This run uses the IHP SG13G2 PDK with a modified .lib file. The gates' delay, capacitance and power values were changed, so the results differ from those of the original IHP SG13G2. The other PDK files (.lef, .gds, wire RC) are unchanged.

===== src/rtl/fadd_pipe.sv =====
// rtl/fadd_pipe.sv - 3-stage pipelined floating-point adder/subtractor with RNE rounding
// Stages: unpack/align -> add -> normalise/round/pack; one global enable stalls all stages.
module fadd_pipe #(
  parameter int EXP_W = 8,
  parameter int MAN_W = 23,
  parameter int W     = EXP_W + MAN_W + 1
) (
  input  logic         clk,
  input  logic         rstn,
  input  logic         in_valid,
  output logic         in_ready,
  input  logic [W-1:0] x1,
  input  logic [W-1:0] x2,
  input  logic         sub,
  output logic         out_valid,
  input  logic         out_ready,
  output logic [W-1:0] y,
  output logic         ovf,
  output logic         unf,
  output logic         nan
);
  // aligned mantissa: hidden bit, stored mantissa, guard, round, sticky
  localparam int MX = MAN_W + 4;
  localparam int ES = EXP_W + 8;
  localparam int SW = $clog2(MX + 1);
  localparam logic [EXP_W-1:0] EMAX   = '1;
  localparam logic [ES-1:0]    EMAX_X = {{(ES-EXP_W){1'b0}}, EMAX};
  localparam logic [W-1:0]     QNAN   = {1'b0, EMAX, 1'b1, {(MAN_W-1){1'b0}}};

  logic en;
  assign en       = !out_valid || out_ready;
  assign in_ready = en;

  logic             a_s, b_s, a_z, b_z, a_inf, b_inf, a_nan, b_nan, swap, sticky;
  logic [W-2:0]     a_mag, b_mag, big_mag, sml_mag;
  logic [EXP_W-1:0] big_e, sml_e;
  logic [MX-1:0]    big_m, sml_m, sml_sh, sml_al;
  logic [SW-1:0]    shamt;
  int               ed;

  always_comb begin
    a_s   = x1[W-1];
    b_s   = x2[W-1] ^ sub;
    a_z   = x1[W-2:MAN_W] == '0;
    b_z   = x2[W-2:MAN_W] == '0;
    a_inf = (x1[W-2:MAN_W] == EMAX) && (x1[MAN_W-1:0] == '0);
    b_inf = (x2[W-2:MAN_W] == EMAX) && (x2[MAN_W-1:0] == '0);
    a_nan = (x1[W-2:MAN_W] == EMAX) && (x1[MAN_W-1:0] != '0);
    b_nan = (x2[W-2:MAN_W] == EMAX) && (x2[MAN_W-1:0] != '0);
    a_mag = a_z ? '0 : x1[W-2:0];
    b_mag = b_z ? '0 : x2[W-2:0];
    swap    = b_mag > a_mag;
    big_mag = swap ? b_mag : a_mag;
    sml_mag = swap ? a_mag : b_mag;
    big_e   = big_mag[W-2:MAN_W];
    sml_e   = sml_mag[W-2:MAN_W];
    big_m   = {|big_e, big_mag[MAN_W-1:0], 3'b000};
    sml_m   = {|sml_e, sml_mag[MAN_W-1:0], 3'b000};
    ed      = int'(big_e) - int'(sml_e);
    shamt   = (ed > MX - 1) ? SW'(MX - 1) : SW'(ed);
    sml_sh  = sml_m >> shamt;
    sticky  = 1'b0;
    for (int i = 0; i < MX; i++) begin
      if ((i < int'(shamt)) && sml_m[i]) sticky = 1'b1;
    end
    sml_al = {sml_sh[MX-1:1], sml_sh[0] | sticky};
  end

  logic             v1, s1_sign, s1_op, s1_nan, s1_inf, s1_inf_s, s1_zs;
  logic [EXP_W-1:0] s1_e;
  logic [MX-1:0]    s1_big, s1_sml;

  always_ff @(posedge clk or negedge rstn) begin
    if (!rstn) begin
      v1 <= 1'b0; s1_sign <= 1'b0; s1_op <= 1'b0; s1_nan <= 1'b0;
      s1_inf <= 1'b0; s1_inf_s <= 1'b0; s1_zs <= 1'b0;
      s1_e <= '0; s1_big <= '0; s1_sml <= '0;
    end else if (en) begin
      v1       <= in_valid;
      s1_sign  <= swap ? b_s : a_s;
      s1_op    <= a_s ^ b_s;
      s1_nan   <= a_nan || b_nan || (a_inf && b_inf && (a_s != b_s));
      s1_inf   <= a_inf || b_inf;
      s1_inf_s <= a_inf ? a_s : b_s;
      // exact zero is -0 only when both operands are negative zeros
      s1_zs    <= a_s & b_s;
      s1_e     <= big_e;
      s1_big   <= big_m;
      s1_sml   <= sml_al;
    end
  end

  logic             v2, s2_sign, s2_nan, s2_inf, s2_inf_s, s2_zs;
  logic [EXP_W-1:0] s2_e;
  logic [MX:0]      s2_sum;

  always_ff @(posedge clk or negedge rstn) begin
    if (!rstn) begin
      v2 <= 1'b0; s2_sign <= 1'b0; s2_nan <= 1'b0; s2_inf <= 1'b0;
      s2_inf_s <= 1'b0; s2_zs <= 1'b0; s2_e <= '0; s2_sum <= '0;
    end else if (en) begin
      v2       <= v1;
      s2_sign  <= s1_sign;
      s2_nan   <= s1_nan;
      s2_inf   <= s1_inf;
      s2_inf_s <= s1_inf_s;
      s2_zs    <= s1_zs;
      s2_e     <= s1_e;
      s2_sum   <= s1_op ? ({1'b0, s1_big} - {1'b0, s1_sml})
                        : ({1'b0, s1_big} + {1'b0, s1_sml});
    end
  end

  logic                 found, rup, ovf_d, unf_d, nan_d;
  logic [SW-1:0]        lz;
  logic [MX-1:0]        nrm;
  logic [MAN_W+1:0]     rnd;
  logic [MAN_W-1:0]     man_r;
  logic signed [ES-1:0] e_base, e_n;
  logic [W-1:0]         y_d;

  always_comb begin
    lz    = '0;
    found = 1'b0;
    for (int i = MX - 1; i >= 0; i--) begin
      if (!found) begin
        if (s2_sum[i]) found = 1'b1;
        else           lz    = lz + SW'(1);
      end
    end
    e_base = {{(ES-EXP_W){1'b0}}, s2_e};
    if (s2_sum[MX]) begin
      nrm = {s2_sum[MX:2], s2_sum[1] | s2_sum[0]};
      e_n = e_base + ES'(1);
    end else begin
      nrm = s2_sum[MX-1:0] << lz;
      e_n = e_base - {{(ES-SW){1'b0}}, lz};
    end
    rup = nrm[2] & (nrm[1] | nrm[0] | nrm[3]);
    rnd = {1'b0, nrm[MX-1:3]} + {{(MAN_W+1){1'b0}}, rup};
    if (rnd[MAN_W+1]) begin
      man_r = rnd[MAN_W:1];
      e_n   = e_n + ES'(1);
    end else begin
      man_r = rnd[MAN_W-1:0];
    end

    y_d   = '0;
    ovf_d = 1'b0;
    unf_d = 1'b0;
    nan_d = 1'b0;
    if (s2_nan) begin
      y_d   = QNAN;
      nan_d = 1'b1;
    end else if (s2_inf) begin
      y_d = {s2_inf_s, EMAX, {MAN_W{1'b0}}};
    end else if (s2_sum == '0) begin
      y_d = {s2_zs, {(W-1){1'b0}}};
    end else if (!e_n[ES-1] && ($unsigned(e_n) >= EMAX_X)) begin
      y_d   = {s2_sign, EMAX, {MAN_W{1'b0}}};
      ovf_d = 1'b1;
    end else if (e_n[ES-1] || (e_n == '0)) begin
      y_d   = {s2_sign, {(W-1){1'b0}}};
      unf_d = 1'b1;
    end else begin
      y_d = {s2_sign, e_n[EXP_W-1:0], man_r};
    end
  end

  always_ff @(posedge clk or negedge rstn) begin
    if (!rstn) begin
      out_valid <= 1'b0; y <= '0; ovf <= 1'b0; unf <= 1'b0; nan <= 1'b0;
    end else if (en) begin
      out_valid <= v2;
      y         <= y_d;
      ovf       <= ovf_d;
      unf       <= unf_d;
      nan       <= nan_d;
    end
  end
endmodule

===== config.mk =====
export PLATFORM = ihp-sg13g2
export DESIGN_NAME = fadd_pipe
export DESIGN_NICKNAME = d
export VERILOG_FILES = /design/src/rtl/fadd_pipe.sv
export SDC_FILE = /design/constraint.sdc
export NUM_CORES = 1
export LEC_CHECK = 0
export CAP_MARGIN = 40
export CORE_MARGIN = 25
export CORE_UTILIZATION = 40
export DETAILED_ROUTE_END_ITERATION = 10
export DONT_BUFFER_PORTS = 1
export GPL_TIMING_DRIVEN = 0
export LIB_FILES = /design/modified/sg13g2_stdcell_typ_1p20V_25C.lib
export MAX_ROUTING_LAYER = Metal4
export PLACE_DENSITY = 0.63
export RECOVER_POWER = 25
export SLEW_MARGIN = 20
export SYNTH_ARGS = -nofsm -noshare
export SYNTH_HDL_FRONTEND = slang
export SYNTH_SLANG_ARGS = --single-unit

===== constraint.sdc =====
create_clock -name clk -period 4.35 [get_ports clk]
set_input_delay 0.6525 -clock clk [delete_from_list [all_inputs] [get_ports clk]]
set_output_delay 0.6525 -clock clk [all_outputs]
set_load 0.005 [all_outputs]

===== ihp-sg13g2_excerpts/config.mk =====
# Excerpt of ihp-sg13g2/config.mk
# The design's config.mk overrides what is set with ?=.
export DONT_USE_CELLS += \
sg13g2_lgcp_1 \
sg13g2_sighold \
sg13g2_slgcp_1 \
sg13g2_dfrbp_2
export IO_PLACER_V ?= Metal2
export IO_PLACER_H ?= Metal3
export MIN_ROUTING_LAYER    ?= Metal2
export MAX_ROUTING_LAYER    ?= Metal5

===== ihp-sg13g2_excerpts/tech.lef =====
# Excerpt of ihp-sg13g2/lef/sg13g2_tech.lef
LAYER Metal1
  TYPE ROUTING ;
  DIRECTION HORIZONTAL ;
  PITCH 0.42 ;
  WIDTH 0.16 ;
END Metal1
LAYER Metal2
  TYPE ROUTING ;
  DIRECTION VERTICAL ;
  PITCH 0.48 ;
  WIDTH 0.20 ;
END Metal2
LAYER Metal3
  TYPE ROUTING ;
  DIRECTION HORIZONTAL ;
  PITCH 0.42 ;
  WIDTH 0.20 ;
END Metal3
LAYER Metal4
  TYPE ROUTING ;
  DIRECTION VERTICAL ;
  PITCH 0.48 ;
  WIDTH 0.20 ;
END Metal4
LAYER Metal5
  TYPE ROUTING ;
  DIRECTION HORIZONTAL ;
  PITCH 0.42 ;
  WIDTH 0.20 ;
END Metal5
# Excerpt of ihp-sg13g2/lef/sg13g2_stdcell.lef
SITE CoreSite
  CLASS CORE ;
  SIZE 0.48 BY 3.78 ;
END CoreSite

===== ihp-sg13g2_excerpts/setRC.tcl =====
# Excerpt of ihp-sg13g2/setRC.tcl
# kohm/um and pF/um, for estimates until the routed wires are extracted.
set_layer_rc -layer Metal2 -resistance 2.53519E-03 -capacitance 1.69121E-04
set_layer_rc -layer Metal3 -resistance 1.54329E-03 -capacitance 1.82832E-04
set_layer_rc -layer Metal4 -resistance 6.31424E-04 -capacitance 1.66454E-04
set_layer_rc -layer Metal5 -resistance 6.84051E-04 -capacitance 8.57431E-05
set_wire_rc -signal -resistance 2.07259E-03 -capacitance 1.73072E-04
set_wire_rc -clock -resistance 2.48603E-03 -capacitance 1.44812E-04

===== ihp-sg13g2_excerpts/modified/cells.lib =====
/* Modified .lib (not the original IHP SG13G2 values) */
/* An excerpt, not the whole library; the values are the modified ones that the flow read. Cells:
   for some kinds of gate, the type with the most total area after synthesis of the first run. Some
   cells of the worst setup path after synthesis of the first run are included. Some of that path's
   arcs have their delay table, with only the index points near the path's slews and loads. Of an
   arc's conditions, only those that set its delay on the path are kept. The other tables are
   samples, cut to their first index points. Other cells, attributes and tables are omitted. */
/* /design/modified/sg13g2_stdcell_typ_1p20V_25C.lib (modified) */
library (sg13g2_stdcell_typ_1p20V_25C) {
  delay_model : table_lookup;
  capacitive_load_unit (1,pf);
  leakage_power_unit : "1pW";
  time_unit : "1ns";
  voltage_unit : "1V";
  nom_voltage : 1.2;
  power_lut_template (POWER_7x7ds1) {
    variable_1 : input_transition_time;
    variable_2 : total_output_net_capacitance;
  }
  lu_table_template (TIMING_DELAY_7x7ds1) {
    variable_1 : input_net_transition;
    variable_2 : total_output_net_capacitance;
  }
  power_lut_template (passive_POWER_7x1ds1) {
    variable_1 : input_transition_time;
  }
  cell (sg13g2_a21oi_1) {
    area : 9.072;
    cell_leakage_power : 130.504;
    pin (Y) {
      direction : "output";
      function : "!((A1*A2)+B1)";
      timing () {
        related_pin : "A2";
        timing_sense : negative_unate;
        timing_type : combinational;
        cell_rise (TIMING_DELAY_7x7ds1) {
          index_1 ("0.0186, 0.0966");
          index_2 ("0.001, 0.0234");
          values ( \
            "0.0500004, 0.16967", \
            "0.0756433, 0.19987" \
          );
        }
      }
    }
    pin (A1) {
      direction : "input";
      capacitance : 0.00334545;
    }
    pin (A2) {
      direction : "input";
      capacitance : 0.00338493;
    }
    pin (B1) {
      direction : "input";
      capacitance : 0.0031949;
    }
  }
  cell (sg13g2_and2_1) {
    area : 9.072;
    cell_leakage_power : 114.216;
    pin (X) {
      direction : "output";
      function : "(A*B)";
    }
    pin (A) {
      direction : "input";
      capacitance : 0.00335618;
    }
    pin (B) {
      direction : "input";
      capacitance : 0.00334768;
    }
  }
  cell (sg13g2_and3_1) {
    area : 12.7008;
    pin (X) {
      direction : "output";
      function : "(A*B*C)";
      timing () {
        related_pin : "B";
        timing_sense : positive_unate;
        timing_type : combinational;
        cell_rise (TIMING_DELAY_7x7ds1) {
          index_1 ("0.0186, 0.0966");
          index_2 ("0.001, 0.0234");
          values ( \
            "0.113971, 0.200758", \
            "0.149248, 0.236864" \
          );
        }
      }
    }
    pin (A) {
      direction : "input";
      capacitance : 0.00334715;
    }
    pin (B) {
      direction : "input";
      capacitance : 0.00331902;
    }
    pin (C) {
      direction : "input";
      capacitance : 0.00332967;
    }
  }
  cell (sg13g2_buf_1) {
    area : 7.2576;
    cell_leakage_power : 60.6744;
    pin (X) {
      direction : "output";
      function : "A";
      timing () {
        related_pin : "A";
        timing_sense : positive_unate;
        timing_type : combinational;
        cell_fall (TIMING_DELAY_7x7ds1) {
          index_1 ("0.0186, 0.0966, 0.174");
          index_2 ("0.001, 0.0234, 0.039, 0.0648");
          values ( \
            "0.0469015, 0.096023, 0.127069, 0.17815", \
            "0.0760784, 0.126501, 0.157606, 0.208727", \
            "0.0938247, 0.145483, 0.176685, 0.227942" \
          );
        }
      }
    }
    pin (A) {
      direction : "input";
      capacitance : 0.00244446;
    }
  }
  cell (sg13g2_dfrbpq_1) {
    area : 48.9888;
    cell_leakage_power : 311.415;
    pin (Q) {
      direction : "output";
      function : "IQ";
      timing () {
        related_pin : "CLK";
        timing_sense : non_unate;
        timing_type : rising_edge;
        cell_rise (TIMING_DELAY_7x7ds1) {
          index_1 ("0.0186, 0.0966, 0.174");
          index_2 ("0.001, 0.0234, 0.039");
          values ( \
            "0.146933, 0.208263, 0.24898", \
            "0.18225, 0.24412, 0.284946", \
            "0.206379, 0.268135, 0.308951" \
          );
        }
      }
    }
    pin (CLK) {
      direction : "input";
      capacitance : 0.00354519;
      internal_power () {
        rise_power (passive_POWER_7x1ds1) {
          index_1 ("0.0186, 0.0966");
          values ( \
            "0.00905838, 0.00874161" \
          );
        }
      }
    }
    pin (D) {
      direction : "input";
      capacitance : 0.00181711;
    }
    pin (RESET_B) {
      direction : "input";
      capacitance : 0.00651092;
    }
    ff (IQ,IQN) {
      clear : "RESET_B'";
      clocked_on : "CLK";
      next_state : "D";
    }
  }
  cell (sg13g2_inv_1) {
    area : 5.4432;
    cell_leakage_power : 32.7617;
    pin (Y) {
      direction : "output";
      function : "!(A)";
      timing () {
        related_pin : "A";
        timing_sense : negative_unate;
        timing_type : combinational;
        cell_rise (TIMING_DELAY_7x7ds1) {
          index_1 ("0.0186, 0.0966, 0.174");
          index_2 ("0.001, 0.0234");
          values ( \
            "0.0143953, 0.0594278", \
            "0.0278834, 0.0891653", \
            "0.0346215, 0.112721" \
          );
        }
      }
    }
    pin (A) {
      direction : "input";
      capacitance : 0.00306817;
    }
  }
  cell (sg13g2_mux2_1) {
    area : 18.144;
    cell_leakage_power : 243.876;
    pin (X) {
      direction : "output";
      function : "(!S*A0)+(S*A1)";
    }
    pin (A0) {
      direction : "input";
      capacitance : 0.00342008;
    }
    pin (A1) {
      direction : "input";
      capacitance : 0.00354807;
    }
    pin (S) {
      direction : "input";
      capacitance : 0.00621188;
    }
  }
  cell (sg13g2_mux4_1) {
    area : 38.1024;
    pin (X) {
      direction : "output";
      function : "(A0*(!S0*!S1))+(A1*(S0*!S1))+(A2*(!S0*S1))+(A3*(S0*S1))";
      timing () {
        related_pin : "S1";
        timing_sense : negative_unate;
        timing_type : combinational;
        when : "(A0 * !A2 * !S0)";
        cell_fall (TIMING_DELAY_7x7ds1) {
          index_1 ("0.0966, 0.174, 0.3294");
          index_2 ("0.001, 0.0234");
          values ( \
            "0.121914, 0.189766", \
            "0.140588, 0.208039", \
            "0.166404, 0.233683" \
          );
        }
      }
    }
    pin (A0) {
      direction : "input";
      capacitance : 0.00342235;
    }
    pin (A1) {
      direction : "input";
      capacitance : 0.00339448;
    }
    pin (A2) {
      direction : "input";
      capacitance : 0.00342069;
    }
    pin (A3) {
      direction : "input";
      capacitance : 0.00349666;
    }
    pin (S0) {
      direction : "input";
      capacitance : 0.010146;
    }
    pin (S1) {
      direction : "input";
      capacitance : 0.0061722;
    }
  }
  cell (sg13g2_nand2_1) {
    area : 7.2576;
    cell_leakage_power : 83.683;
    pin (Y) {
      direction : "output";
      function : "!(A*B)";
      timing () {
        related_pin : "A";
        timing_sense : negative_unate;
        timing_type : combinational;
        cell_rise (TIMING_DELAY_7x7ds1) {
          index_1 ("0.0186, 0.0966");
          index_2 ("0.001, 0.0234, 0.039");
          values ( \
            "0.0247626, 0.0946777, 0.141805", \
            "0.0476391, 0.141169, 0.189977" \
          );
        }
      }
      internal_power () {
        related_pin : "B";
        rise_power (POWER_7x7ds1) {
          index_1 ("0.0186, 0.0966");
          index_2 ("0.001, 0.0234");
          values ( \
            "0.0012468, 0.0013411", \
            "0.00114929, 0.00125409" \
          );
        }
      }
    }
    pin (A) {
      direction : "input";
      capacitance : 0.00317452;
    }
    pin (B) {
      direction : "input";
      capacitance : 0.00327593;
    }
  }
  cell (sg13g2_nor2_1) {
    area : 7.2576;
    cell_leakage_power : 78.7773;
    pin (Y) {
      direction : "output";
      function : "!(A+B)";
    }
    pin (A) {
      direction : "input";
      capacitance : 0.00352719;
    }
    pin (B) {
      direction : "input";
      capacitance : 0.00338611;
    }
  }
  cell (sg13g2_nor4_1) {
    area : 10.8864;
    pin (Y) {
      direction : "output";
      function : "!(A+B+C+D)";
      timing () {
        related_pin : "B";
        timing_sense : negative_unate;
        timing_type : combinational;
        cell_fall (TIMING_DELAY_7x7ds1) {
          index_1 ("0.0186, 0.0966");
          index_2 ("0.001, 0.0234");
          values ( \
            "0.0268889, 0.0741578", \
            "0.0559478, 0.116386" \
          );
        }
      }
    }
    pin (A) {
      direction : "input";
      capacitance : 0.00346463;
    }
    pin (B) {
      direction : "input";
      capacitance : 0.00348348;
    }
    pin (C) {
      direction : "input";
      capacitance : 0.0034479;
    }
    pin (D) {
      direction : "input";
      capacitance : 0.0032858;
    }
  }
  cell (sg13g2_o21ai_1) {
    area : 9.072;
    cell_leakage_power : 81.0496;
    pin (Y) {
      direction : "output";
      function : "!((A1+A2)*B1)";
      timing () {
        related_pin : "A1";
        timing_sense : negative_unate;
        timing_type : combinational;
        cell_fall (TIMING_DELAY_7x7ds1) {
          index_1 ("0.0186, 0.0966, 0.174");
          index_2 ("0.001, 0.0234, 0.039");
          values ( \
            "0.0310496, 0.0947273, 0.138084", \
            "0.0490522, 0.118292, 0.161962", \
            "0.0602236, 0.13822, 0.183616" \
          );
        }
      }
      internal_power () {
        related_pin : "B1";
        rise_power (POWER_7x7ds1) {
          index_1 ("0.0186, 0.0966, 0.174");
          index_2 ("0.001, 0.0234, 0.039");
          values ( \
            "0.00144996, 0.00188966, 0.00188313", \
            "0.00131865, 0.00168758, 0.00172094", \
            "0.0014456, 0.00156373, 0.00168047" \
          );
        }
      }
    }
    pin (A1) {
      direction : "input";
      capacitance : 0.00509104;
    }
    pin (A2) {
      direction : "input";
      capacitance : 0.00504431;
    }
    pin (B1) {
      direction : "input";
      capacitance : 0.00484654;
    }
  }
  cell (sg13g2_or2_1) {
    area : 9.072;
    cell_leakage_power : 86.1713;
    pin (X) {
      direction : "output";
      function : "(A+B)";
    }
    pin (A) {
      direction : "input";
      capacitance : 0.00281437;
    }
    pin (B) {
      direction : "input";
      capacitance : 0.00261872;
    }
  }
  cell (sg13g2_or4_1) {
    area : 14.5152;
    pin (X) {
      direction : "output";
      function : "(A+B+C+D)";
      timing () {
        related_pin : "C";
        timing_sense : positive_unate;
        timing_type : combinational;
        cell_fall (TIMING_DELAY_7x7ds1) {
          index_1 ("0.0186, 0.0966, 0.174");
          index_2 ("0.001, 0.0234");
          values ( \
            "0.156264, 0.237704", \
            "0.180353, 0.262394", \
            "0.200437, 0.283281" \
          );
        }
      }
    }
    pin (A) {
      direction : "input";
      capacitance : 0.00295015;
    }
    pin (B) {
      direction : "input";
      capacitance : 0.00284675;
    }
    pin (C) {
      direction : "input";
      capacitance : 0.0028094;
    }
    pin (D) {
      direction : "input";
      capacitance : 0.00271581;
    }
  }
  cell (sg13g2_xnor2_1) {
    area : 14.5152;
    cell_leakage_power : 165.552;
    pin (Y) {
      direction : "output";
      function : "!(A^B)";
      timing () {
        related_pin : "A";
        timing_sense : non_unate;
        timing_type : combinational;
        cell_rise (TIMING_DELAY_7x7ds1) {
          index_1 ("0.0186, 0.0966");
          index_2 ("0.001, 0.0234, 0.039");
          values ( \
            "0.0603797, 0.206921, 0.306745", \
            "0.090951, 0.242627, 0.342856" \
          );
        }
      }
    }
    pin (A) {
      direction : "input";
      capacitance : 0.00837647;
    }
    pin (B) {
      direction : "input";
      capacitance : 0.00758158;
    }
  }
}

Results with the modified .lib:
; The excerpt's cells in the synthesized netlist of the first run
[synth_cell_usage]
columns = cell, count, area_um2
row1 = dfrbpq_1, 144, 7054.4
row2 = o21ai_1, 257, 2331.5
row3 = nand2_1, 291, 2112.0
row4 = mux2_1, 99, 1796.3
row5 = a21oi_1, 197, 1787.2
row6 = buf_1, 224, 1625.7
row7 = nor2_1, 193, 1400.7
row8 = mux4_1, 28, 1066.9
row9 = xnor2_1, 64, 929.0
row10 = inv_1, 115, 626.0
row11 = and2_1, 56, 508.0
row12 = nor4_1, 43, 468.1
row13 = or2_1, 33, 299.4
row14 = and3_1, 21, 266.7
row15 = or4_1, 15, 217.7
row16 = types not in the excerpt (23), 654, 7621.0
row17 = total, 2434, 30110.5

; Cell delays on the worst setup path before layout of the first run
; Ideal clock, no wire load.
[synth_launch]
path_type = input to register
input_arrival_ns = 0.6525
[synth_arcs]
columns = cell, arc, edge_in_out, input_transition_ns, output_load_pF, arc_delay_ns, t_out_ns
row1 = buf_1, A->X, fall->fall, 0.0000, 0.0349, 0.1117, 0.7642
row2 = or4_1, C->X, fall->fall, 0.1015, 0.0097, 0.2135, 0.9777
row3 = or4_1, C->X, fall->fall, 0.0597, 0.0028, 0.1755, 1.1532
row4 = buf_2, A->X, fall->fall, 0.0390, 0.0211, 0.0869, 1.2400
row5 = buf_1, A->X, fall->fall, 0.0403, 0.0314, 0.1204, 1.3604
row6 = a21oi_1, A2->Y, fall->rise, 0.0924, 0.0052, 0.0977, 1.4581
row7 = o21ai_1, A1->Y, rise->fall, 0.0688, 0.0068, 0.0601, 1.5182
row8 = a22oi_1, A1->Y, fall->rise, 0.0483, 0.0053, 0.0824, 1.6006
row9 = o21ai_1, A2->Y, rise->fall, 0.0810, 0.0031, 0.0452, 1.6458
row10 = a21o_1, A2->X, fall->fall, 0.0305, 0.0033, 0.1018, 1.7476
row11 = a221oi_1, B1->Y, fall->rise, 0.0260, 0.0094, 0.1574, 1.9050
row12 = or2_1, B->X, rise->rise, 0.1681, 0.0063, 0.1148, 2.0197
row13 = [2 not listed], -, -, -, -, -, -
row14 = and3_1, B->X, rise->rise, 0.0426, 0.0069, 0.1478, 2.3308
row15 = nor4_1, B->Y, rise->fall, 0.0544, 0.0035, 0.0462, 2.3770
row16 = nor4_1, B->Y, fall->rise, 0.0424, 0.0062, 0.1613, 2.5383
row17 = buf_2, A->X, rise->rise, 0.1491, 0.0341, 0.1443, 2.6826
row18 = and3_1, B->X, rise->rise, 0.0729, 0.0029, 0.1459, 2.8284
row19 = buf_2, A->X, rise->rise, 0.0376, 0.0289, 0.0962, 2.9246
row20 = buf_4, A->X, rise->rise, 0.0620, 0.0595, 0.1266, 3.0512
row21 = buf_2, A->X, rise->rise, 0.0672, 0.0623, 0.1530, 3.2042
row22 = mux4_1, S1->X, rise->fall, 0.1206, 0.0064, 0.1442, 3.3483
row23 = a21o_1, A2->X, fall->fall, 0.0438, 0.0034, 0.1071, 3.4554
row24 = nor4_1, C->Y, fall->rise, 0.0267, 0.0035, 0.1159, 3.5713
row25 = a22oi_1, B1->Y, rise->fall, 0.1138, 0.0018, 0.0660, 3.6373
[synth_capture]
arrival_ns = 3.6373
required_time_ns = 4.2306
setup_slack_ns = 0.5933

Results with the modified .lib:
==> summary.txt, run 1 <==
Synthesis
  – Top post-synthesis cells by count: nand2_1 (291), o21ai_1 (257), buf_1 (224)
  – Synth unique cells: 38
  – Mapped Area: 30110 um2
  – Count leader, synth: nand2_1
  – FF+latch count, synth: 144
  – Top cells by area, synth: dfrbpq_1 (23%), o21ai_1 (7.7%), nand2_1 (7.0%)
  – Share of the synthesized area in the top cell type: 23.43%
  – Synth Flop Type: dfrbpq_1
  – Synth area leader: dfrbpq_1
  – Syn Nets: 2503
  – Avg Inst Size Synth: 12.37 um2
  – Syn Inst Count: 2434
  – Register area share after synthesis: 23.43%
  – Warnings from Yosys: 1

Worst setup path
  – CP top delay family: buffers and inverters
  – Worst EP required: 4.57 ns
  – CP max-delay cell: and4_1
  – Worst EP arrival: 4.51 ns
  – Critical Path Fanout Max: 8
  – Crit path buf inv count: 20
  – Most frequent CP cell: buf_8
  – Setup Crit Path Kind: flop to flop
  – CP Launch Point: s2_sum[23]
  – Max stage delay on crit path: 0.28 ns
  – Crit. End Element: flop
  – CP Launch Type: flop
  – RR Startpoint: s2_sum[23]

Clock tree
  – CTS Buf Count: 49
  – Max Buffers Root-to-Sink: 3
  – CTS tree: done
  – Reg clk slew, reported paths: 0.03 ns
  – Root Buffer Master: buf_8
  – CTS sink count: 144
  – Clock insertion delay at the later pin of the skew report: 0.35 ns
  – H-tree depth: 5

Die
  – Chip height: 324.4 um
  – Tap cells: 0
  – Area of the core: 74460 um2
  – Starting Density: 40.44%
  – Die area: 105200 um2
  – I/O pin cnt: 106
  – Row count: 72
  – Die Wd: 324.4 um

Routing
  – Total wire length: 91440 um
  – Post-DRT Antenna Nets: 0
  – Vias: 19.91k
  – 1st-pass router iterations: 5
  – DRC: 0
  – Vias/cell: 7.147
  – 1st-iter DRT viols: 2009
  – Wirelength per Cell: 32.82 um

Final layout
  – # nets final: 2841
  – Inserted Diodes: 0
  – Design Area, Final: 34740 um2
  – Area grow syn2layout: 15.36%
  – Layout cell share with drive strength beyond 1: 10.09%
  – Final core utilization: 46.65%

Outcome
  – Status: complete, but fails checks
  – Failing checks: max-fanout violations

Global route
  – Initial antenna violation count: 0
  – GR Layer Usage Metal4: 0.9459%
  – GRT Util Overall: 15.12%
  – Grt total ovfl: 0
  – Largest net degree at the start of global routing: 145
  – First-pass GRT wire length: 137200 um
  – Peak-usage layer in the global routing report: Metal2
  – GR Layer Usage Metal3: 17.52%
  – Vias in the first global route: 18.84k
  – GR Util Metal2: 26.29%

Timing
  – Max_slew headroom: 59.98%
  – Hold violation total from the final report: 0
  – Final setup violation count: 0
  – Slew at the pin closest to its max-slew limit: 1.003 ns
  – Fin crit share: 98.49%
  – RSZ-0062 raised after global routing: true
  – FMAX: 233.4 MHz
  – Final Critical Period: 4.284 ns
  – Skew final: 0.007286 ns
  – Pins over their fanout limit: 1
  – Count of final max-slew check failures: 0

Power and ir drop
  – Pwr Density: 220.9 nW/um2
  – VDD IR max: 0.006270 V
  – Final Power: 7.675 mW
  – Leak Pwr: 2604 nW

Worst hold path
  – Hold_sp: s1_e[7]
  – Worst hold path class: flop to flop

Placement
  – Post-DP HPWL: 72350 um
  – Port bufs: 0
  – Routability cong.: 0.7490
  – Area post-placement: 31120 um2

Run
  – Total of max-cap violations: 0
==> metrics by stage <==
step	cells	worst slack, ns	TNS [ns]	hold WS (ns)
2_1_floorplan	2434	0.5933	0	0.2428
3_3_place_gp	2434	-0.2707	-2.895	0.2513
3_5_place_dp	2572	-1.118	-60.98	0.2582
4_1_cts	2741	0.008372	0	0.2631
5_1_grt	2786	-0.1807	-3.713	0.2819
6_report	2786	0.06565	0	0.2633
==> cell usage in the layout, fill, tap and decap left out, types with 37 or more instances in the layout <==
cell	instances
buf_2	82
nor3_1	53
a21o_1	51
nand2_1	283
o21ai_1	257
inv_1	115
a221oi_1	69
mux2_1	99
nor2_1	192
nand2b_1	64
dfrbpq_1	143
nand4_1	37
buf_8	66
a21oi_1	189
buf_1	443
nand3_1	84
buf_4	51
and2_1	53
a22oi_1	81
xnor2_1	64
==> layer usage <==
metal	wire, um	part of all wire, %
Metal2	41500	45
Metal5	0	0
Metal4	8980	9.8
Metal3	40960	45
==> kinds of logic after synthesis <==
logic type	after synthesis	share of synthesized area (%)
AOI/OAI and AO/OA	657	22.16
xor gates and xnor gates	93	4.483
buffers and inverters	430	11.80
DFF	144	23.43
muxes	127	9.509
and+or+nand+nor	983	28.62
==> worst min-delay path: cells and delay by family, from the launching register on <==
kind	cells	cell delay [ns]
flip-flops	1	0.15
buffers and inverters	1	0.04
AO/OA/AOI/OAI	1	0.04
==> worst paths after layout <==
kind                              to  slack (ns)  depth (start not counted)
max in group asynchronous  s1_sml[5]        3.63                          0
min in group asynchronous       y[2]        0.42                          0
max                            y[19]        0.07                         38
max reg2reg                    y[19]        0.07                         38
min                          s2_e[7]        0.26                          2
min reg2reg                  s2_e[7]        0.26                          2
==> sequential cells by signal, summed over array words and instances (netlist names), 8 cells and up <==
register and cells:
s1_e 8, s2_sum 28, s1_big 24, s1_sml 27, y 32, s2_e 8
==> cell type report <==
type	count	area (um2)
fillers	4592	39720
multi-input cells	1860	19710
flip-flops and latches	144	7056
plain buffers	310	2961
repair buffers	291	2647
clock buffers	65	1736
inverters	116	633.2
==> repair_timing <==
action	in CTS	in global routing
gates resized for setup	68	90
pin swaps	39	74
hold buffers	0	0
endpoints found under the setup margin	67	63
setup buffers	104	70
==> where the power goes <==
part           internal (mW)  total, mW  switching, mW
combinational           1.21       3.73           2.52
clock                   1.28       1.86          0.577
sequential              1.95       2.08          0.132
(Power assumes the default switching activity.)
==> run 2: changes to the inputs <==
--- a/config.mk
+++ b/config.mk
@@ -13,7 +13,7 @@
 export GPL_TIMING_DRIVEN = 0
 export LIB_FILES = /design/modified/sg13g2_stdcell_typ_1p20V_25C.lib
 export MAX_ROUTING_LAYER = Metal4
-export PLACE_DENSITY = 0.63
+export PLACE_DENSITY = 0.62
 export RECOVER_POWER = 25
 export SLEW_MARGIN = 20
 export SYNTH_ARGS = -nofsm -noshare
==> constraint.sdc (replaced) <==
create_clock -name clk -period 4.3 [get_ports clk]
set_input_delay 0.645 -clock clk [delete_from_list [all_inputs] [get_ports clk]]
set_output_delay 0.645 -clock clk [all_outputs]
set_load 0.005 [all_outputs]
Results with the modified .lib:
==> run 2 against run 1 <==
The run still ends with max-fanout violations unresolved. Combinational power about the same. Total power increased by 1.1%. Largest cell class unchanged. Largest power group unchanged. Highest routed layer unchanged. Register-to-register slack about the same. Hold slack improved by 0.0031 ns. Die area unchanged. First-iteration DRC count decreased by 0.35%.
==> summary.txt, run 2 (synthesis gave the netlist of run 1 again) <==
Timing
  – Slew at the pin closest to its max-slew limit: 1.031 ns (+0.02713 ns)
  – Pins over their fanout limit: 1 (unchanged)
  – Skew final: 0.02967 ns (+0.02239 ns)
  – RSZ-0062 raised after global routing: true
  – Count of final max-slew check failures: 0 (unchanged)
  – Final Critical Period: 4.239 ns (-0.04488 ns)
  – Fin crit share: 98.59% (+0.10 points)
  – Hold violation total from the final report: 0 (unchanged)
  – Fin worst setup slack: 0.06052 ns (-0.005125 ns)
  – FMAX: 235.9 MHz (+1.1%)
  – Fin Setup TNS: 0 ns (unchanged)
  – Max_slew headroom: 58.90% (-1.1 points)
  – Final setup violation count: 0 (unchanged)

Final layout
  – Layout cell share with drive strength beyond 1: 10.15% (+0.059 points)
  – Commonest non-fill, non-tap cell in the layout: buf_1
  – Inserted Diodes: 0 (unchanged)
  – Fin cells: 2819 (+1.2%)
  – Max reg flops: 32 (unchanged)
  – Layout filler cell count: 4586 (-0.13%)
  – Top reg by flops: y
  – # nets final: 2874 (+1.2%)
  – Area grow syn2layout: 16.11%
  – Final core utilization: 46.96% (+0.30 points)
  – Most frequent cells in the layout: buf_1 (473), nand2_1 (283), o21ai_1 (257)
  – Largest registers: y (32), s2_sum (28), s1_sml (27)

Placement
  – Routability cong.: 0.7424 (-0.88%)
  – Port bufs: 0 (unchanged)
  – Pre-CTS setup slack: -1.159 ns (-0.04027 ns)
  – Dpl cells: 2572 (unchanged)
  – Post-DP HPWL: 72660 um (+0.43%)

Worst setup path
  – Crit path buf inv count: 16 (-20%)
  – Worst EP arrival: 4.48 ns (-0.03 ns)
  – Most frequent CP cell: buf_8
  – CP max-delay cell: dfrbpq_1
  – Max stage delay on crit path: 0.20 ns (-0.08 ns)
  – Worst EP required: 4.54 ns (-0.03 ns)
  – Crit. End Element: flop
  – Setup Crit Path Kind: flop to flop
  – CP Launch Type: flop
  – CP top delay family: simple AND/OR/NAND/NOR gates
  – Critical Path Fanout Max: 8 (unchanged)

Power and ir drop
  – Pwr Density: 221.9 nW/um2 (+0.43%)
  – Leak Pwr: 2583 nW (-0.80%)
  – Final Power: 7.758 mW (+1.1%)
  – VDD IR max: 0.004557 V (-27%)

Outcome
  – Status: complete, but fails checks
  – Failing checks: max-fanout violations

Clock tree
  – Number of hold buffers added after cts: 0 (unchanged)
  – Reg clk slew, reported paths: 0.03 ns (about the same)
  – Root Buffer Master: buf_8
  – CTS tree: done
  – CTS Buf Count: 49 (unchanged)
  – Clock insertion delay at the later pin of the skew report: 0.36 ns (about the same)
  – CTS sink count: 144 (unchanged)
  – Max Buffers Root-to-Sink: 3 (unchanged)
  – H-tree depth: 5 (unchanged)

Routing
  – 1st-iter DRT viols: 2002 (-0.35%)
  – Vias: 20.21k (+1.5%)
  – Wirelength per Cell: 32.82 um (about the same)
  – Total wire length: 92530 um (+1.2%)
  – 1st-pass router iterations: 6 (+1)
  – Vias/cell: 7.169 (+0.31%)
  – Post-DRT Antenna Nets: 0 (unchanged)
  – DRC: 0 (unchanged)

Die
  – Row count: 72 (unchanged)
  – Die Wd: 324.4 um (unchanged)
  – Area of the core: 74460 um2 (unchanged)
  – Starting Density: 40.44% (unchanged)
  – Chip height: 324.4 um (unchanged)
  – Tap cells: 0 (unchanged)
  – I/O pin cnt: 106 (unchanged)
  – Die area: 105200 um2 (unchanged)

Global route
  – Initial antenna violation count: 0 (unchanged)
  – Vias in the first global route: 18.89k (+0.28%)
  – GRT Util Overall: 15.22% (+0.095 points)
  – Largest net degree at the start of global routing: 145 (unchanged)
  – Grt total ovfl: 0 (unchanged)
  – First-pass GRT wire length: 138000 um (+0.55%)

Worst hold path
  – Worst hold path class: flop to flop

Run
  – Total of max-cap violations: 0 (unchanged)
-- run 2: worst paths after layout --
| check | from | endpoint | slack [ns] | cells after the start |
|---|---|---|---|---|
| worst max-delay path | s2_sum[23] | y[20] | 0.06 | 35 |
| worst min-delay path | s1_e[7] | s2_e[7] | 0.27 | 2 |
| worst max register to register | s2_sum[23] | y[20] | 0.06 | 35 |
| worst min register to register | s1_e[7] | s2_e[7] | 0.27 | 2 |
| max in group asynchronous | rstn | s1_sml[12] | 3.62 | 0 |
| min in group asynchronous | rstn | y[2] | 0.40 | 0 |
-- run 2: cell type report --
cell class                 count  area (um2)  share of cell area [%]
inverter                     116       635.0                   1.816
multi-input combinational   1860       19710                   56.38
clock buffer                  65        1736                   4.966
sequential                   144        7056                   20.18
timing repair buffer         327        2938                   8.401
buffer                       307        2887                   8.256
-- run 2: worst min-delay path, cell delays in order, from the launching register on --
cell	delay [ns]
dfrbpq_1	0.15
inv_1	0.03
o21ai_1	0.04
-- run 2: layer usage --
layer | part of all wire, % | vias to the layer above | wire length, um | GRT usage (%)
Metal1 | - | 9353 | - | -
Metal2 | 46 | 9506 | 42430 | 26.50
Metal3 | 44 | 1351 | 41080 | 17.66
Metal4 | 9.7 | 0 | 9019 | 0.8664
Metal5 | 0 | - | 0 | -
-- run 2: what timing repair did --
action | CTS | global route
resized for setup | 79 | 81
setup buffers | 107 | 113
endpoints found under the setup margin | 67 | 63
pin swaps | 41 | 92
-- run 2: power breakdown --
part	switching, mW	total, mW	internal (mW)
registers	0.134	2.11	1.97
clock network	0.588	1.89	1.30
logic	2.56	3.76	1.20
-- run 2: stage by stage --
stage / instance area (um2) / hold slack, ns
2_1_floorplan: 30110 / 0.2428
5_1_grt: 34970 / 0.2814
4_1_cts: 33950 / 0.2677
6_report: 34970 / 0.2664
3_3_place_gp: 30110 / 0.2526
3_5_place_dp: 31120 / 0.2516
==> run 3: changes to the inputs <==
--- a/config.mk
+++ b/config.mk
@@ -7,13 +7,13 @@
 export LEC_CHECK = 0
 export CAP_MARGIN = 40
 export CORE_MARGIN = 25
-export CORE_UTILIZATION = 40
+export CORE_UTILIZATION = 45
 export DETAILED_ROUTE_END_ITERATION = 10
 export DONT_BUFFER_PORTS = 1
 export GPL_TIMING_DRIVEN = 0
 export LIB_FILES = /design/modified/sg13g2_stdcell_typ_1p20V_25C.lib
 export MAX_ROUTING_LAYER = Metal4
-export PLACE_DENSITY = 0.62
+export PLACE_DENSITY = 0.68
 export RECOVER_POWER = 25
 export SLEW_MARGIN = 20
 export SYNTH_ARGS = -nofsm -noshare
Results with the modified .lib:
==> run 3 against run 2 <==
Clock power is essentially flat. The flow still finishes with violations (max-fanout violations). Sequential power is essentially flat. Fmax grew 0.19%. Clock skew shrank 0.023 ns. Non-clock buffer count shrank 49. Combinational power shrank 1%. Core utilization grew 5.3 points. Setup slack gained 0.0082 ns.
==> summary.txt, run 3 (synthesis gave the netlist of run 1 again) <==
Outcome
  – Status: complete, but fails checks
  – Failing checks: max-fanout violations

Power and ir drop
  – Sw power: 3.223 mW (-1.8%)
  – Comb power frac: 48.3% (about the same)
  – Leak Pwr: 2088 nW (-19%)
  – Pwr Density: 222.1 nW/um2 (+0.11%)
  – Switching part of the total: 41.84% (-0.48 points)
  – Internal power: 4.478 mW (+0.13%)
  – Register share of total power: 27.4% (+0.2 points)
  – Clock power share: 24.2% (-0.2 points)
  – VDD IR max: 0.002776 V (-39%)

Timing
  – Hold violation total from the final report: 0 (unchanged)
  – Final setup violation count: 0 (unchanged)
  – Skew final: 0.006457 ns (-0.02322 ns)
  – RSZ-0062 raised after global routing: true
  – Fin crit share: 98.40% (-0.19 points)
  – Final Critical Period: 4.231 ns (-0.008160 ns)
  – FMAX: 236.3 MHz (+0.19%)
  – Final Hold Slack: 0.2649 ns (-0.001502 ns)
  – Max_slew headroom: 61.08% (+2.2 points)
  – Pins over their fanout limit: 1 (unchanged)
  – Slew at the pin closest to its max-slew limit: 0.9758 ns (-0.05476 ns)
  – Count of final max-slew check failures: 0 (unchanged)

Die
  – Chip height: 308.7 um (-4.8%)
  – Area of the core: 66380 um2 (-11%)
  – Die area: 95290 um2 (-9.4%)
  – Row count: 68 (-5.6%)
  – Tap cells: 0 (unchanged)
  – I/O pin cnt: 106 (unchanged)
  – Starting Density: 45.37% (+4.9 points)
  – Die Wd: 308.7 um (-4.8%)

Routing
  – DRC: 0 (unchanged)
  – Post-DRT Antenna Nets: 0 (unchanged)
  – Vias: 19.76k (-2.2%)
  – Wirelength per Cell: 31.87 um (-2.9%)
  – 1st-pass router iterations: 7 (+1)
  – 1st-iter DRT viols: 1794 (-10%)
  – Total wire length: 88280 um (-4.6%)
  – Vias/cell: 7.133 (-0.51%)

Placement
  – Dpl cells: 2572 (unchanged)
  – Port bufs: 0 (unchanged)
  – Routability cong.: 0.7231 (-2.6%)
  – Area post-placement: 31120 um2 (unchanged)
  – Post-DP HPWL: 70180 um (-3.4%)

Worst setup path
  – Critical Path Fanout Max: 8 (unchanged)
  – Crit. End Element: flop
  – Worst EP arrival: 4.46 ns (-0.02 ns)
  – CP Launch Type: flop
  – Most frequent CP cell: buf_8
  – Worst EP required: 4.53 ns (about the same)
  – Setup Crit Path Kind: flop to flop
  – CP max-delay cell: and4_1
  – Max stage delay on crit path: 0.20 ns (about the same)

Final layout
  – Design Area, Final: 34680 um2 (-0.81%)
  – Most frequent cells in the layout: buf_1 (428), nand2_1 (280), o21ai_1 (257)
  – Fin cells: 2770 (-1.7%)
  – Max reg flops: 32 (unchanged)
  – Largest registers: y (32), s2_sum (28), s1_sml (27)
  – Layout filler cell count: 3970 (-13%)
  – # nets final: 2825 (-1.7%)
  – Inserted Diodes: 0 (unchanged)
  – Layout cell share with drive strength beyond 1: 10.25% (+0.11 points)
  – Commonest non-fill, non-tap cell in the layout: buf_1
  – Area grow syn2layout: 15.17%
  – Top reg by flops: y

Global route
  – Largest net degree at the start of global routing: 145 (unchanged)
  – Grt total ovfl: 0 (unchanged)
  – GRT Util Overall: 16.39% (+1.2 points)
  – GR Layer Usage Metal3: 18.92% (+1.3 points)
  – GR Util Metal2: 27.95% (+1.5 points)
  – Vias in the first global route: 18.57k (-1.7%)
  – GR Layer Usage Metal4: 1.651% (+0.78 points)
  – First-pass GRT wire length: 132200 um (-4.2%)
  – Initial antenna violation count: 0 (unchanged)
  – Peak-usage layer in the global routing report: Metal2

Clock tree
  – CTS Buf Count: 49 (unchanged)
  – CTS sink count: 144 (unchanged)
  – CTS tree: done
  – Root Buffer Master: buf_8
  – Clock insertion delay at the later pin of the skew report: 0.34 ns (-0.02 ns)
  – Max Buffers Root-to-Sink: 3 (unchanged)
  – Reg clk slew, reported paths: 0.03 ns (about the same)
  – Number of hold buffers added after cts: 0 (unchanged)
  – H-tree depth: 5 (unchanged)

Run
  – Total of max-cap violations: 0 (unchanged)

Worst hold path
  – Worst hold path class: flop to flop
[run 3: changes by cell type in the layout (fill, tap and decap cells not counted), moves of 3 or more]
| cell | delta |
|---|---|
| buf_1 | -45 |
| buf_4 | -5 |
| buf_2 | -4 |
| buf_8 | +4 |
| nand2_1 | -3 |
| nand2_2 | +3 |
[run 3: cell type report]
cell class                 count  area [um2]  area share (%)
multi-input combinational   1860       19720           56.87
sequential                   144        7060           20.36
buffer                       312        2972           8.569
timing repair buffer         273        2556           7.371
clock buffer                  65        1736           5.007
inverter                     116       633.2           1.826
[run 3: worst paths after layout]
check / slack, ns / endpoint / startpoint / cells past startpoint
min: 0.26 / s2_e[2] / s1_e[2] / 2
max: 0.07 / y[13] / s2_sum[23] / 39
min reg2reg: 0.26 / s2_e[2] / s1_e[2] / 2
min in group asynchronous: 0.41 / y[4] / rstn / 0
max reg2reg: 0.07 / y[13] / s2_sum[23] / 39
max in group asynchronous: 3.66 / s1_big[11] / rstn / 0
[run 3: critical path: cells and delay by family, from the launching register on]
family	cells	cell delay [ns]
buffers and inverters	20	1.69
XOR/XNOR	1	0.11
flip-flops	1	0.17
AND/OR/NAND/NOR	9	1.18
AO/OA/AOI/OAI	9	0.97
[run 3: per-stage QoR]
step / setup WS, ns / setup TNS (ns) / total power [mW] / util (%)
after floorplan: 0.5508 / 0 / 4.420 / -
after global placement: -0.2510 / -2.592 / 5.205 / 45.37
after detailed placement: -1.090 / -60.00 / 5.413 / 46.88
after CTS: 0.004853 / 0 / 7.516 / 51.06
after global routing: -0.1258 / -2.378 / 8.150 / 52.25
final: 0.06868 / 0 / 7.704 / 52.25
[run 3: power by group through the flow]
stage	Combinational, mW	Sequential [mW]	Clock (mW)
finish	3.72	2.11	1.87
detailed placement	3.28	2.13	0
floorplan	2.35	2.07	0
CTS	3.52	2.12	1.87
global route	4.05	2.15	1.95
global placement	3.08	2.12	0
[run 3: what timing repair did]
item,CTS,global route
gates resized for setup,71,89
setup buffers,103,55
pin swaps,38,60
endpoints found under the setup margin,67,63
endpoints found under the hold margin,0,0
[run 3: per-layer routing]
metal / wire length (um) / up-vias
Metal3: 39520 / 1402
Metal5: 0 / -
Metal2: 39010 / 9107
Metal1: - / 9249
Metal4: 9751 / 0
